`src/rtl/mmio_uart_tx.sv`:
```
// MMIO UART transmitter: register window, TX FIFO and 8N1 serialiser with drain IRQ.
// Optional parity frame bit when UART_TX_PARITY_EN is defined (CTRL[3] selects odd parity).
`timescale 1ns/1ps
module mmio_uart_tx #(
  parameter int FIFO_DEPTH = 16,
  parameter int DIV_W      = 16,
  parameter int DIV_RESET  = 87
) (
  input  logic        clk,
  input  logic        rst_n,
  input  logic        sel,
  input  logic        we,
  input  logic [3:0]  be,
  input  logic [3:0]  addr,
  input  logic [31:0] wdata,
  output logic [31:0] rdata,
  output logic        tx,
  output logic        tx_int
);

  localparam int AW = $clog2(FIFO_DEPTH);
  localparam int CW = AW + 1;

  typedef enum logic [2:0] {S_IDLE, S_START, S_DATA, S_PARITY, S_STOP} state_t;

  // Bus handshake: a write is accepted on any clk edge where sel & we are high;
  // reads are combinational on rdata while sel is high and need no handshake.
  state_t           state;
  logic [7:0]       mem [FIFO_DEPTH];
  logic [AW-1:0]    wr_ptr, rd_ptr;
  logic [CW-1:0]    count;
  logic             ovf, en, irq_en, par_odd, par_acc;
  logic [DIV_W-1:0] div_reg, div_lat, baud_cnt, div_eff, div_mask;
  logic [7:0]       shifter;
  logic [2:0]       bit_cnt;

  logic [1:0] reg_idx;
  logic       wr, push_req, push_ok, pop, flush, ovf_clr, ctrl_wr;
  logic       empty, full, busy, baud_last;
  logic       unused_bits;

  assign reg_idx   = addr[3:2];
  assign wr        = sel & we;
  assign push_req  = wr & (reg_idx == 2'd0) & be[0];
  assign ovf_clr   = wr & (reg_idx == 2'd1) & be[0] & wdata[3];
  assign ctrl_wr   = wr & (reg_idx == 2'd3) & be[0];
  assign flush     = ctrl_wr & wdata[2];
  assign empty     = (count == '0);
  assign full      = (count == CW'(FIFO_DEPTH));
  assign busy      = (state != S_IDLE) | !empty;
  assign baud_last = (baud_cnt == div_lat - 1'b1);
  assign div_eff   = (div_reg == '0) ? DIV_W'(1) : div_reg;
  assign pop       = en & !empty & ((state == S_IDLE) | ((state == S_STOP) & baud_last));
  // A pop on the same edge frees a slot, so a push into a full FIFO still lands.
  assign push_ok   = push_req & (!full | pop);
  assign unused_bits = ^{addr[1:0], wdata, be};

  always_comb begin
    div_mask = '0;
    for (int i = 0; i < DIV_W; i++) div_mask[i] = be[i/8];
  end

  always_ff @(posedge clk) begin
    if (push_ok) mem[wr_ptr] <= wdata[7:0];
  end

  always_ff @(posedge clk or negedge rst_n) begin
    if (!rst_n) begin
      wr_ptr <= '0;
      rd_ptr <= '0;
      count  <= '0;
      ovf    <= 1'b0;
    end else begin
      if (flush) begin
        rd_ptr <= wr_ptr;
        count  <= '0;
      end else begin
        if (push_ok) wr_ptr <= wr_ptr + 1'b1;
        if (pop)     rd_ptr <= rd_ptr + 1'b1;
        case ({push_ok, pop})
          2'b10:   count <= count + 1'b1;
          2'b01:   count <= count - 1'b1;
          default: count <= count;
        endcase
      end
      if (push_req & !push_ok) ovf <= 1'b1;
      else if (ovf_clr)        ovf <= 1'b0;
    end
  end

  always_ff @(posedge clk or negedge rst_n) begin
    if (!rst_n) begin
      div_reg <= DIV_W'(DIV_RESET);
      en      <= 1'b1;
      irq_en  <= 1'b0;
      par_odd <= 1'b0;
    end else begin
      if (wr & (reg_idx == 2'd2))
        div_reg <= (div_reg & ~div_mask) | (wdata[DIV_W-1:0] & div_mask);
      if (ctrl_wr) begin
        en     <= wdata[0];
        irq_en <= wdata[1];
`ifdef UART_TX_PARITY_EN
        par_odd <= wdata[3];
`endif
      end
    end
  end

  always_ff @(posedge clk or negedge rst_n) begin
    if (!rst_n) begin
      state    <= S_IDLE;
      tx       <= 1'b1;
      tx_int   <= 1'b0;
      baud_cnt <= '0;
      div_lat  <= DIV_W'(DIV_RESET);
      shifter  <= '0;
      bit_cnt  <= '0;
      par_acc  <= 1'b0;
    end else begin
      tx_int <= irq_en & empty & (state == S_IDLE);
      if (pop) begin
        // Frame start: divisor is sampled here so mid-frame DIV writes wait a frame.
        shifter  <= mem[rd_ptr];
        par_acc  <= ^mem[rd_ptr];
        tx       <= 1'b0;
        baud_cnt <= '0;
        div_lat  <= div_eff;
        state    <= S_START;
      end else if (state != S_IDLE) begin
        if (!baud_last) begin
          baud_cnt <= baud_cnt + 1'b1;
        end else begin
          baud_cnt <= '0;
          case (state)
            S_START: begin
              tx      <= shifter[0];
              shifter <= shifter >> 1;
              bit_cnt <= '0;
              state   <= S_DATA;
            end
            S_DATA: begin
              if (bit_cnt == 3'd7) begin
`ifdef UART_TX_PARITY_EN
                tx    <= par_acc ^ par_odd;
                state <= S_PARITY;
`else
                tx    <= 1'b1;
                state <= S_STOP;
`endif
              end else begin
                tx      <= shifter[0];
                shifter <= shifter >> 1;
                bit_cnt <= bit_cnt + 1'b1;
              end
            end
            S_PARITY: begin
              tx    <= 1'b1;
              state <= S_STOP;
            end
            default: begin
              tx    <= 1'b1;
              state <= S_IDLE;
            end
          endcase
        end
      end
    end
  end

  always_comb begin
    rdata = '0;
    if (sel) begin
      case (reg_idx)
        2'd1: begin
          rdata[0]      = busy;
          rdata[1]      = full;
          rdata[2]      = empty;
          rdata[3]      = ovf;
          rdata[4 +: CW] = count;
        end
        2'd2: rdata[DIV_W-1:0] = div_reg;
        2'd3: begin
          rdata[0] = en;
          rdata[1] = irq_en;
          rdata[3] = par_odd;
        end
        default: rdata = '0;
      endcase
    end
  end

endmodule

```
`config.mk`:
```
export PLATFORM = asap7
export DESIGN_NAME = mmio_uart_tx
export DESIGN_NICKNAME = d
export VERILOG_FILES = /design/src/rtl/mmio_uart_tx.sv
export SDC_FILE = /design/constraint.sdc
export NUM_CORES = 1
export LEC_CHECK = 0
export ABC_AREA = 1
export ABC_CLOCK_PERIOD_IN_PS = 740
export BUFFER_PORTS_ARGS = -buffer_cell BUFx4_ASAP7_75t_R
export CELL_PAD_IN_SITES_DETAIL_PLACEMENT = 0
export CELL_PAD_IN_SITES_GLOBAL_PLACEMENT = 1
export CORE_UTILIZATION = 45
export CORNER = WC
export DETAILED_ROUTE_END_ITERATION = 12
export MAX_ROUTING_LAYER = M5
export PLACE_DENSITY_LB_ADDON = 0.08
export RECOVER_POWER = 100
export SETUP_SLACK_MARGIN = 2.0
export SYNTH_ARGS = -nofsm -noshare
export SYNTH_HDL_FRONTEND = slang
export SYNTH_SLANG_ARGS = --single-unit
```
`constraint.sdc`:
```
# times in ps, capacitances in fF
create_clock -name clk -period 740 [get_ports clk]
set_input_delay 0 -clock clk [delete_from_list [all_inputs] [get_ports clk]]
set_output_delay 0 -clock clk [all_outputs]
set_load 1 [all_outputs]
```
Yosys cells after proc, flatten, opt, wreduce, memory -nomap -nowiden

Memory sizes are Yosys's and may differ from the RTL's.
Index checks and enable logic that the tools add are counted.

Memories: 1
Memory bits (writable): 128
Flip-flop bits (word level): 80

Memories:

| memory | words | width | read ports | clocked after memory_dff | write ports | RTL line | source |
|---|---|---|---|---|---|---|---|
| mem    | 16    | 8     | 1          | 0                        | 1           | 29       | `logic [7:0] mem [FIFO_DEPTH];` |

Reduce and logical (&&, ||, !) cells: 20
Add/subtract/negate cells: 7
Multiplexer cells: 35
Equality and inequality tests: 15
Bitwise operators: 26

Operators by type and width:

| operator                                                               | count |
|---|---|
| 16-bit two-way mux                                                     | 5 |
| 16-bit AND                                                             | 2 |
| 8-bit two-way mux                                                      | 4 |
| 5-bit case mux with 2 select lines                                     | 2 |
| 1-bit AND                                                              | 17 |
| 16-bit by 1-bit adder with 16-bit output (second input constant)       | 1 |
| 16-bit equality test                                                   | 1 |
| 16-bit zero test                                                       | 1 |
| 16-bit NOT                                                             | 1 |
| 16-bit bitwise OR                                                      | 1 |
| 8-bit case mux with 2 select lines                                     | 1 |
| 16-bit by 1-bit subtractor with 16-bit output (second input constant)  | 1 |
| 3-bit two-way mux                                                      | 5 |
| 2-bit nonzero test                                                     | 5 |
| 3-bit case mux with 3 select lines                                     | 1 |
| 3-bit nonzero test                                                     | 3 |
| 4-bit by 1-bit adder with 4-bit output (second input constant)         | 2 |
| 1-bit two-way mux                                                      | 8 |
| 4-bit two-way mux                                                      | 2 |
| 7-bit two-way mux                                                      | 1 |
| 2-bit equality test (second input constant)                            | 3 |
| 3-bit by 2-bit equality test with 1-bit output (second input constant) | 2 |
| 3-bit equality test (second input constant)                            | 2 |
| 3-bit != test (second input constant)                                  | 2 |
| 21 further kinds                                                       | 30 |

Longest topological paths before layout

Gate-level depths: netlist of the first run.

Depth in word-level cells: 10
Gate-level depth with buffers: 21

Worst setup path after synthesis of the first run

OpenSTA, ideal clock, no wires.

Path kind: register to register
Start: register div_lat[1]
End: register count[3]
Path buffers: 1
Setup time: 37.3 ps
Data arrival time: 794.6 ps
Clock period less this slack: 831.9 ps
Stages on the path, launching flop included: 19
Setup slack: -91.9 ps
Path through: DFFASRHQNx1 > NAND2x2 > NOR2x2 > NAND2x2 > NOR2x1 > NAND2x1 > XNOR2x2 > NOR2x1 > NAND2x1 > OAI21x1 > NAND2x1 > BUFx2 > NOR2x1 > FAx1 > INVx1 > FAx1 > XNOR2x2 > XOR2x2 > OAI21x1

Cells in the longest elaborated chain, start to end: 10
Elaborated cells between the ends (all ways): 12
Those cells by class: add/sub: 1; eq/ne: 3; mux: 2; bitwise: 5; reduce/logical: 1

Ends and longest elaborated chain:

| item                                                                                  | RTL line | source |
|---|---|---|
| from (decl)                                                                           | 33       | `logic [DIV_W-1:0] div_reg, div_lat, baud_cnt, div_eff, div_mask;` |
| from (signal assigned)                                                                | 116      | `div_lat <= DIV_W'(DIV_RESET);` |
| from (signal assigned)                                                                | 128      | `div_lat <= div_eff;` |
| 16-bit by 1-bit subtractor with 16-bit output (*)                                     | 51       | `assign baud_last = (baud_cnt == div_lat - 1'b1);` |
| 16-bit equality test (*)                                                              | 51       |  |
| 1-bit AND (*)                                                                         | 53       | `assign pop = en & !empty & ((state == S_IDLE) \| ((state == S_STOP) & baud_last));` |
| 1-bit bitwise OR (*)                                                                  | 53       |  |
| 1-bit AND (*)                                                                         | 53       |  |
| 1-bit bitwise OR                                                                      | 55       | `assign push_ok = push_req & (!full \| pop);` |
| 1-bit AND                                                                             | 55       |  |
| 2-bit by 1-bit equality test with 1-bit output or 2-bit equality test (tied branches) | 80       | `case ({push_ok, pop})` |
| 5-bit case mux with 2 select lines                                                    | 80       |  |
| 5-bit two-way mux                                                                     | 74       | `if (flush) begin` |
| to (signal assigned)                                                                  | 81       | `2'b10: count <= count + 1'b1;` |
| to (signal assigned)                                                                  | 82       | `2'b01: count <= count - 1'b1;` |
| to (signal assigned)                                                                  | 83       | `default: count <= count;` |
| to (decl)                                                                             | 31       | `logic [CW-1:0] count;` |

Mark *: on every way between the ends. The rest lies on a longest branch, timed or not.
A chain may end at the register's enable or synchronous reset.

Final worst setup path of the first run

Ends and elaborated chain as after synthesis.

==> results of run 1 <==
-- per-layer routing --
metal | vias to the layer above | track usage, % | share of wire, %
M7 | - | - | 0
M6 | 0 | - | 0
M5 | 0 | 1.58 | 2.0
M4 | 79 | 1.61 | 5.8
M3 | 516 | 23.5 | 52
M2 | 7574 | 24.8 | 40
M1 | 5181 | - | -
-- worst max-delay path: stages (launching register included) --
cell         delay [ps]
DFFASRHQNx1         106
NAND2x2              43
BUFx3                35
XOR2x2               41
XOR2x2               45
INVx1                18
NOR2x1               18
NAND2x1              23
NOR2x1               18
NAND2x1              25
OAI21x1              24
NAND2x1              41
NOR2x2               27
FAx1                 46
INVx1                38
FAx1                 42
XNOR2x2              64
XOR2x2               42
OAI21x1              18
-- per-stage QoR --
| stage | std cells | total power, mW |
|---|---|---|
| CTS | 1874 | 1.25 |
| finish | 1888 | 1.25 |
| detailed placement | 1730 | 0.989 |
| floorplan | 1575 | 0.888 |
| global route | 1888 | 1.30 |
| global placement | 1730 | 0.989 |
-- path summary, 6_finish.rpt --
kind	startpoint	end	slack [ps]
max reg2reg	div_lat[1]	count[3]	-9
max	div_lat[1]	count[3]	-9
min	wdata[3]	mem[1][3]	11
min in group asynchronous	rst_n	div_reg[4]	31
min reg2reg	shifter[7]	shifter[7]	83
max in group asynchronous	rst_n	div_reg[6]	416
-- what timing repair did --
item	4_1_cts	5_1_grt
hold buffers	88	3
hold endpoints to repair	210	4
setup endpoints to repair	26	153
gates cloned	0	3
pin swaps	14	11
setup buffers	4	8
-- area by class of cell --
| cell class | count | area, µm² |
|---|---|---|
| fillers | 2263 | 197 |
| multi-input cells | 933 | 103 |
| flip-flops and latches | 208 | 67.7 |
| repair buffers | 228 | 20.3 |
| inverters | 221 | 9.72 |
| clock buffers | 50 | 7.44 |
| well taps | 150 | 4.37 |
| tie cells | 96 | 4.20 |
| clock inverters | 2 | 0.146 |
-- logic make-up (layout without fill, tap and decap cells) --
family | Yosys count | count (layout)
and+or+nand+nor | 530 | 530
AOI/OAI and AO/OA | 373 | 373
buffers and inverters | 338 | 501
DFF | 208 | 208
xor gates and xnor gates | 28 | 28
adders and majority gates | 2 | 2
other | 2 | 96
-- layout by cell type (no fill, tap or decap), types with 7 or more instances in the layout --
| cell type | n |
|---|---|
| AO21x1 | 124 |
| DFFASRHQNx1 | 80 |
| AOI221x1 | 9 |
| OAI21x1 | 134 |
| BUFx4f | 13 |
| NOR2x2 | 7 |
| NAND2x2 | 9 |
| BUFx3 | 17 |
| OA21x2 | 47 |
| TIEHIx1 | 80 |
| NAND2x1 | 190 |
| NAND3x1 | 117 |
| BUFx8 | 25 |
| AOI21x1 | 15 |
| XNOR2x2 | 8 |
| BUFx2 | 156 |
| INVx1 | 217 |
| AND2x2 | 23 |
| XOR2x2 | 19 |
| AND3x1 | 50 |
| BUFx4 | 46 |
| DFFHQNx1 | 128 |
| AO32x1 | 7 |
| BUFx6f | 9 |
| AO221x1 | 22 |
| OR3x1 | 32 |
| OA211x2 | 7 |
| TIELOx1 | 16 |
| NOR2x1 | 85 |
-- power by group through the flow --
stage | sequential [mW] | combinational, mW | clock [mW]
after floorplan | 0.382 | 0.506 | 0
after global placement | 0.389 | 0.600 | 0
after detailed placement | 0.389 | 0.600 | 0
after CTS | 0.382 | 0.615 | 0.250
after global routing | 0.386 | 0.650 | 0.261
final | 0.382 | 0.621 | 0.247
==> metrics.md, run 1 <==
| Metric | Value |
|---|---|
| R2R cell count | 18 |
| Part of the cycle the worst path needs | 101% |
| Element type at the critical path end | register |
| Cell Area, Synth | roughly 190 µm² |
| Placed Area | around 200 µm² |
| CTS HTree Levels | 1 |
| Synth area leaders | DFFHQNx1, DFFASRHQNx1, NAND3x1, NAND2x1, OAI21x1 |
| Antenna-violating nets left | 0 |
| Slew at the pin with the worst max-slew slack | 354 ps |
| Sw power | between 500 and 600 µW |
| Switching share of power | about two fifths |
| Xor/xnor share of the synthesized area | ~2.4% |
| Max_slew headroom | -10.6% |
| Min-delay worst type | in -> reg |
| Area Overhead vs Synth | 14.9% |
| Place WS | -15.3 ps |
| GRT Total Usage | between 10 and 15% |
| Initial Util | between 40% and 50% |
| Die Wd | about 22 µm |
| Synth Warn # | 1 |
| DRC Markers | 0 |
| Via count | 13400 |
| Router iterations before antenna repair | 4 |
| Clock power frac | 19.7% |
| Row cnt | between 70 and 80 |
| Share of the yosys chip area belonging to registers | between 30% and 40% |
| Failing checks | max-slew violations, negative setup slack |
| Synth top cells by count | INVx1, NAND2x1, OAI21x1 |
| Setup TNS | -8.86 ps |
| CP Data Arrival Time | a little under 900 ps |
| Total global routing overflow | 0 |
| Final Setup Violations | 1 |
| Hold Slack | ~11 ps |
| Top-count cell post-synth | INVx1 |
| First-pass GRT wire length | 6830 µm |
| Status | finished, violations left |
| Vias per inst | between 7 and 8 |
| Predominant post-synthesis flop cell | DFFHQNx1 |
| CP Class | reg -> reg |
| M3 wire length | roughly 2400 µm |
| Setup ws final | -8.86 ps |
| Number of max-cap violations | 0 |
| Fin. max-slew vios | between 40 and 50 |
| Largest area contributor in the netlist | DFFHQNx1 |
| PortBufs | roughly 40 |
| Fin. Hold Viols | 0 |
| Drt wl/cell | around 2.4 µm |
| Biggest register | mem |
| FMAX | roughly 1300 MHz |
| Async S/R FF share, synth | between 30% and 40% |
| M2 wire length | ~1800 µm |
| Hold Path Depth | 5 |
| Top Ports | 78 |
| Final GP Congestion | between 0.6 and 0.7 |
| Seq cells post-synth | approximately 210 |
| Static leakage | approximately 2300 nW |
| WL final | approximately 4500 µm |
| Clock Path Buffers | 3 |
| Antenna cells | 0 |
| Final instance area | roughly 220 µm² |
| Fin nets | between 1500 and 2000 |
| Post-synthesis average cell area | approximately 0.13 µm² |
| Clock Skews | 13.5 ps |
| Vias in the first global route | ~12000 |
| Simple-Gate Fraction of Synth Area | a little under a third |
| DP HPWL | 3040 µm |
| Library cells used by synthesis | 37 |
| Crit path launch type | register |
| Syn Inst Count | between 1000 and 1500 |
| Core box area | between 400 and 500 µm² |
| Cell-internal power | between 700 and 800 µW |
| Die Footprint | 505 µm² |
| Drt first-iter violations | ~250 |
| Seq pwr share | 30.6% |
| Largest register FFs | around 130 |
| Worst EP required | 858 ps |
| Largest family of logic cells by synthesized area | simple AND/OR/NAND/NOR gates |
| Clock sink count | roughly 210 |
| Skew-Pair Late Insertion Delay | around 150 ps |
| Gate power share | 49.7% |
| Largest net degree at the start of global routing | 46 |
| Post-synthesis adder-cell area fraction | less than 1% |
| Top fanout value on the critical path | 4 |
| CTS tree | done |
| Top-area cell type share of the netlist area | 19.8% |
| RSZ-0062 raised after global routing | true |
| Share of layout cells above drive strength 1 | 23.5% |
| Complex-gate fraction of the synthesized area | around 22% |
| Period minus WS final | between 700 and 800 ps |
| DIE HEIGHT | 22.5 µm |
| Final core occ | roughly 52% |
| PwrDens | just under 6000 mW/mm² |
| Clk slew on worst S/H paths | around 24 ps |
| M4 wire length | 266 µm |
| Inserted Clock Buffers | 28 |
| Max VDD drop | 0.00203 V |
| Clock root cell | BUFx4 |
No activity file was read; power rests on OpenSTA's default activity.
==> run 2, diff against run 1 <==
--- a/config.mk
+++ b/config.mk
@@ -14,7 +14,7 @@
 export CORNER = WC
 export DETAILED_ROUTE_END_ITERATION = 12
 export MAX_ROUTING_LAYER = M5
-export PLACE_DENSITY_LB_ADDON = 0.08
+export PLACE_DENSITY_LB_ADDON = 0.15
 export RECOVER_POWER = 100
 export SETUP_SLACK_MARGIN = 2.0
 export SYNTH_ARGS = -nofsm -noshare
==> run 2 against run 1 <==
The flow still finishes with violations (max-slew violations, negative setup slack). Die area did not move. Sequential share of layout area rose by 0.093 points. Register-to-register slack improved by 4 ps.
==> metrics.md, run 2 (synthesized netlist as in run 1, its figures left out) <==
| Metric | Value |
|---|---|
| First-pass GRT wire length | 6690 µm (-2.0%) |
| WL final | 4460 µm (-2.0%) |
| Vias in the first global route | 12000 (-1.8%) |
| PwrDens | 5680 mW/mm² (-1.5%) |
| Crit path launch type | register |
| Placed Cells | 1725 (-0.29%) |
| Final-layout fill cell count | 2188 (-3.3%) |
| Pwr Total | 1.23 mW (-1.8%) |
| PortBufs | 41 (unchanged) |
| Final std cells w/o fill | 1891 (+0.16%) |
| Share of layout cells above drive strength 1 | 23.4% (-0.16 points) |
| Antenna cells | 0 (unchanged) |
| Status | finished, violations left |
| Skew-Pair Late Insertion Delay | 151 ps (-4 ps) |
| Top Ports | 78 (unchanged) |
| DP HPWL | 2890 µm (-5.0%) |
| Antenna-violating nets left | 0 (unchanged) |
| Clock Skews | 14.3 ps (+0.829 ps) |
| DIE HEIGHT | 22.5 µm (unchanged) |
| Worst EP required | 856 ps (-2 ps) |
| Min-delay worst type | in -> reg |
| CTS tree | done |
| Vias per inst | 7.02 (-0.66%) |
| DRC Markers | 0 (unchanged) |
| Most frequent cells in the layout | INVx1, NAND2x1, BUFx2, OAI21x1, DFFHQNx1 |
| Biggest register | mem |
| Drt first-iter violations | 254 (+1.2%) |
| Final Setup Violations | 3 (+2) |
| Die Wd | 22.5 µm (unchanged) |
| Hold Slack | 8.92 ps (-1.73 ps) |
| Fin. max-slew vios | 51 (+11%) |
| CP Data Arrival Time | 861 ps (-6 ps) |
| Fin nets | 1765 (+0.17%) |
| Largest net degree at the start of global routing | 52 (+13%) |
| Clk slew on worst S/H paths | 24 ps (about the same) |
| Setup ws final | -4.70 ps (+4.16 ps) |
| Fin. Hold Viols | 0 (unchanged) |
| Number of max-cap violations | 0 (unchanged) |
| Largest register FFs | 128 (unchanged) |
| Final core occ | 52.3% (-0.16 points) |
| Max VDD drop | 0.00243 V (+20%) |
| Area Overhead vs Synth | 14.6% |
| Final GP Congestion | 0.597 (-8.9%) |
| Final instance area | 216 µm² (-0.30%) |
| Top fanout value on the critical path | 4 (unchanged) |
| Die Footprint | 505 µm² (unchanged) |
| Failing checks | max-slew violations, negative setup slack |
| Via count | 13300 (-0.50%) |
| Period minus WS final | 745 ps (-4.16 ps) |
| Element type at the critical path end | register |
| Clock root cell | BUFx4 |
| Clock Path Buffers | 3 (unchanged) |
| Clock sink count | 208 (unchanged) |
| Total global routing overflow | 0 (unchanged) |
| GRT Total Usage | 13.5% (-0.40 points) |
| Inserted Clock Buffers | 29 (+3.6%) |
| FMAX | 1340 MHz (+0.56%) |
| Initial Util | 45.7% (unchanged) |
| Slew at the pin with the worst max-slew slack | 375 ps (+21.1 ps) |
| Drt wl/cell | 2.36 µm (-2.1%) |
| Commonest non-fill, non-tap cell in the layout | INVx1 |
| CTS HTree Levels | 1 (unchanged) |
| Part of the cycle the worst path needs | 101% (-0.56 points) |
| Placed Area | 199 µm² (-0.20%) |
| Row cnt | 75 (unchanged) |
| Core box area | 413 µm² (unchanged) |
| Max_slew headroom | -17.1% (-6.6 points) |
| CP Class | reg -> reg |
| RSZ-0062 raised after global routing | true |
| Static leakage | 2340 nW (-0.41%) |
| Router iterations before antenna repair | 4 (unchanged) |
-- run 2: path summary, 6_finish.rpt --
kind	startpoint	end	slack (ps)	cells after the start
worst max-delay path	div_lat[3]	count[3]	-5	17
worst min-delay path	wdata[6]	mem[1][6]	9	5
worst max register to register	div_lat[3]	count[3]	-5	17
worst min register to register	shifter[7]	shifter[7]	82	1
max in group asynchronous	rst_n	tx	493	6
min in group asynchronous	rst_n	state[0]	43	6
-- run 2: routing by layer --
layer,share of wire (%),GRT usage (%),up-vias,wire (µm)
M7,0,-,-,0
M6,0,-,0,0
M5,1.8,1.51,0,80
M4,6.9,1.50,90,306
M3,51,21.9,523,2290
M2,40,25.2,7482,1790
M1,-,-,5188,-
-- run 2: power breakdown --
part           switching [mW]  internal (mW)  total, mW  leakage [nW]
combinational           0.364          0.248      0.614          1680
sequential             0.0426          0.337      0.380           532
clock                  0.0996          0.134      0.234           126
total                   0.506          0.719       1.23          2340
-- run 2: critical path: stages, from the launching register on --
cell and delay (ps):
DFFASRHQNx1 113, BUFx2 45, XOR2x2 51, XNOR2x2 55, NAND2x1 18, NOR2x1 22, NAND2x1 20, NOR2x1 20
NAND2x1 28, OAI21x1 24, NAND2x1 35, NOR2x2 27, FAx1 47, INVx1 37, FAx1 42, XNOR2x2 66
XOR2x2 42, OAI21x1 18
-- run 2: layout make-up --
cell class	count	area, µm²	share of cell area, %
Multi-Input combinational cell	933	103	47.5
Sequential cell	208	67.7	31.3
Timing Repair Buffer	230	20.3	9.41
Inverter	221	9.72	4.50
Clock buffer	49	6.91	3.20
Tap cell	150	4.37	2.02
Tie cell	96	4.20	1.94
Clock inverter	4	0.233	0.108
-- run 2: timing repair --
action,4_1_cts,5_1_grt
setup endpoints to repair,27,140
setup buffers,0,16
hold buffers,88,0
pin swaps,1,15
gates cloned,0,9
hold endpoints to repair,200,0
-- run 2: stage by stage --
stage / worst slack (ps) / setup TNS [ps]
final: -4.70 / -6.51
after global routing: -40.8 / -1479
after CTS: -11.7 / -13.6
after detailed placement: -9.62 / -68.6
after global placement: -2.60 / -15.2
after floorplan: -50.7 / -103
==> run 3, diff against run 2 <==
--- a/config.mk
+++ b/config.mk
@@ -8,7 +8,8 @@
 export ABC_AREA = 1
 export ABC_CLOCK_PERIOD_IN_PS = 740
 export BUFFER_PORTS_ARGS = -buffer_cell BUFx4_ASAP7_75t_R
-export CELL_PAD_IN_SITES_DETAIL_PLACEMENT = 0
+export CAP_MARGIN = 20
+export CELL_PAD_IN_SITES_DETAIL_PLACEMENT = 1
 export CELL_PAD_IN_SITES_GLOBAL_PLACEMENT = 1
 export CORE_UTILIZATION = 45
 export CORNER = WC
==> run 3 against run 2 <==
The run still ends with max-slew violations, negative setup slack unresolved. Clock skew is 3.2 ps higher. Worst hold slack better by 0.92 ps. Non-clock buffer count is 10 higher. Critical path depth stayed put. Clock power is 13% higher. Critical endpoint unchanged.
==> metrics.md, run 3 (synthesized netlist as in run 1, its figures left out) <==
| Metric | Value |
|---|---|
| Drt wl/cell | 2.49 µm (+5.8%) |
| FMAX | 1320 MHz (-1.4%) |
| Switching share of power | 40.7% (-0.52 points) |
| CP peak stage delay | 114 ps (+2 ps) |
| Top fanout value on the critical path | 4 (unchanged) |
| Clk slew on worst S/H paths | 25 ps (about the same) |
| Final Setup Violations | 12 (+9) |
| Worst path cell trace | BUFx2 > XOR2x2 > XNOR2x2 > NAND2x1 > NOR2x1 > NAND2x1 > NOR2x1 > NAND2x1 > OAI21x1 > NAND2x1 > NOR2x2 > FAx1 > INVx1 > FAx1 > XNOR2x2 > XOR2x2 > OAI21x1 |
| GRT Total Usage | 14.3% (+0.81 points) |
| Final GP Congestion | 0.597 (unchanged) |
| Slew at the pin with the worst max-slew slack | 373 ps (-2.22 ps) |
| Crit-path slowest cell | DFFASRHQNx1 |
| Area Overhead vs Synth | 15.7% |
| Die Wd | 22.5 µm (unchanged) |
| Sw power | 517 µW (+2.3%) |
| Final core occ | 52.8% (+0.50 points) |
| CP Data Arrival Time | 875 ps (+14 ps) |
| Setup TNS | -36.5 ps (-30.0 ps) |
| Vias in the first global route | 12700 (+6.1%) |
| Fin. Hold Viols | 0 (unchanged) |
| Failing checks | max-slew violations, negative setup slack |
| Setup ws final | -15.5 ps (-10.8 ps) |
| Period minus WS final | 755 ps (+10.8 ps) |
| Share of layout cells above drive strength 1 | 24.1% (+0.71 points) |
| WL final | 4750 µm (+6.4%) |
| Clock sink count | 208 (unchanged) |
| Skew-Pair Late Insertion Delay | 159 ps (+8 ps) |
| Part of the cycle the worst path needs | 102% (+1.5 points) |
| Reg2reg start | div_lat[3] |
| WP buf/inv | 2 (unchanged) |
| CTS HTree Levels | 1 (unchanged) |
| Max_slew headroom | -16.5% (+0.69 points) |
| Fin nets | 1775 (+0.57%) |
| Element type at the critical path end | register |
| Via count | 13700 (+2.8%) |
| Final instance area | 218 µm² (+0.96%) |
| DP HPWL | 3030 µm (+4.9%) |
| Total global routing overflow | 0 (unchanged) |
| DIE HEIGHT | 22.5 µm (unchanged) |
| Min-delay worst type | in -> reg |
| Clock Skews | 17.5 ps (+3.20 ps) |
| Largest register FFs | 128 (unchanged) |
| Fin. max-slew vios | 50 (-2.0%) |
| Final std cells w/o fill | 1902 (+0.58%) |
| RSZ-0062 raised after global routing | true |
| First-pass GRT wire length | 7070 µm (+5.6%) |
| Biggest register | mem |
| Hold Slack | 9.84 ps (+0.924 ps) |
| CP Class | reg -> reg |
| Status | finished, violations left |
| Placed Area | 199 µm² (unchanged) |
| Inserted Clock Buffers | 29 (unchanged) |
| Core box area | 413 µm² (unchanged) |
| Antenna cells | 0 (unchanged) |
| PwrDens | 5820 mW/mm² (+2.6%) |
| Static leakage | 2380 nW (+1.6%) |
| Antenna-violating nets left | 0 (unchanged) |
| DRC Markers | 0 (unchanged) |
| Die Footprint | 505 µm² (unchanged) |
| Worst Setup SP | div_lat[3] |
| Crit-path leading delay family | XOR/XNOR gates |
| Max VDD drop | 0.00275 V (+13%) |
| Placed Cells | 1725 (unchanged) |
| Number of max-cap violations | 0 (unchanged) |
| Vias per inst | 7.18 (+2.2%) |
| Worst EP required | 860 ps (+4 ps) |
| Clock power frac | 20.9% (+1.9 points) |
| Largest net degree at the start of global routing | 52 (unchanged) |
| Row cnt | 75 (unchanged) |
| Router iterations before antenna repair | 4 (unchanged) |
| Crit path launch type | register |
| Most frequent cells in the layout | INVx1, NAND2x1, BUFx2, OAI21x1, DFFHQNx1 |
| Initial Util | 45.7% (unchanged) |
| Cell-internal power | 751 µW (+4.5%) |
| CTS tree | done |
| Clock root cell | BUFx4 |
| Seq pwr share | 29.9% (-1.1 points) |
| Commonest non-fill, non-tap cell in the layout | INVx1 |
| Gate power share | 49.2% (-0.8 points) |
| Drt first-iter violations | 168 (-34%) |
| Top Ports | 78 (unchanged) |
| Hold path start | be[1] |
| PortBufs | 41 (unchanged) |
| Crit-path most repeated cell | NAND2x1 |
| Clock Path Buffers | 3 (unchanged) |
==> run 3: cell type report <==
cell class / instances / area (µm²)
fillers: 2957 / 195
multi-input cells: 933 / 103
flip-flops and latches: 208 / 67.7
repair buffers: 240 / 21.3
inverters: 221 / 9.74
clock buffers: 51 / 8.00
well taps: 150 / 4.37
tie cells: 96 / 4.20
clock inverters: 3 / 0.262
==> run 3: final timing paths <==
kind | end | slack (ps) | depth (start not counted)
max in group asynchronous | tx | 489 | 6
min in group asynchronous | shifter[4] | 35 | 6
max | count[3] | -15 | 17
max reg2reg | count[3] | -15 | 17
min reg2reg | shifter[7] | 82 | 1
min | div_reg[8] | 10 | 5
==> run 3: worst register-to-register path: cells and delay by family (launching register included) <==
family	cells	stage delay (ps)
adder cells (fa/ha/maj)	2	92
XOR/XNOR	4	214
AO/OA/AOI/OAI	2	44
AND/OR/NAND/NOR	7	175
flip-flops	1	114
buffers and inverters	2	84
==> run 3: what timing repair did <==
| action | in CTS | in global routing |
|---|---|---|
| hold buffers | 88 | 2 |
| pin swaps | 4 | 24 |
| endpoints found under the setup margin | 39 | 148 |
| hold endpoints to repair | 205 | 9 |
| cloned | 0 | 7 |
| setup buffers | 4 | 22 |
==> run 3: stage by stage <==
stage	total power, mW	setup WS [ps]
2_1_floorplan	0.888	-50.7
3_3_place_gp	0.984	-2.60
6_report	1.27	-15.5
4_1_cts	1.26	-15.1
5_1_grt	1.32	-48.3
3_5_place_dp	0.988	-18.2
==> run 3: power by group through the flow <==
stage	clock network [mW]	registers (mW)	logic (mW)
CTS	0.267	0.380	0.616
floorplan	0	0.382	0.506
finish	0.265	0.380	0.626
detailed placement	0	0.388	0.600
global route	0.278	0.384	0.654
global placement	0	0.387	0.596
==> run 3: per-layer routing <==
| metal | vias up | global-route usage (%) | wire [µm] |
|---|---|---|---|
| M5 | 0 | 1.57 | 93 |
| M1 | 5208 | - | - |
| M7 | - | - | 0 |
| M2 | 7829 | 25.5 | 1880 |
| M3 | 524 | 24.2 | 2480 |
| M6 | 0 | - | 0 |
| M4 | 89 | 1.68 | 293 |
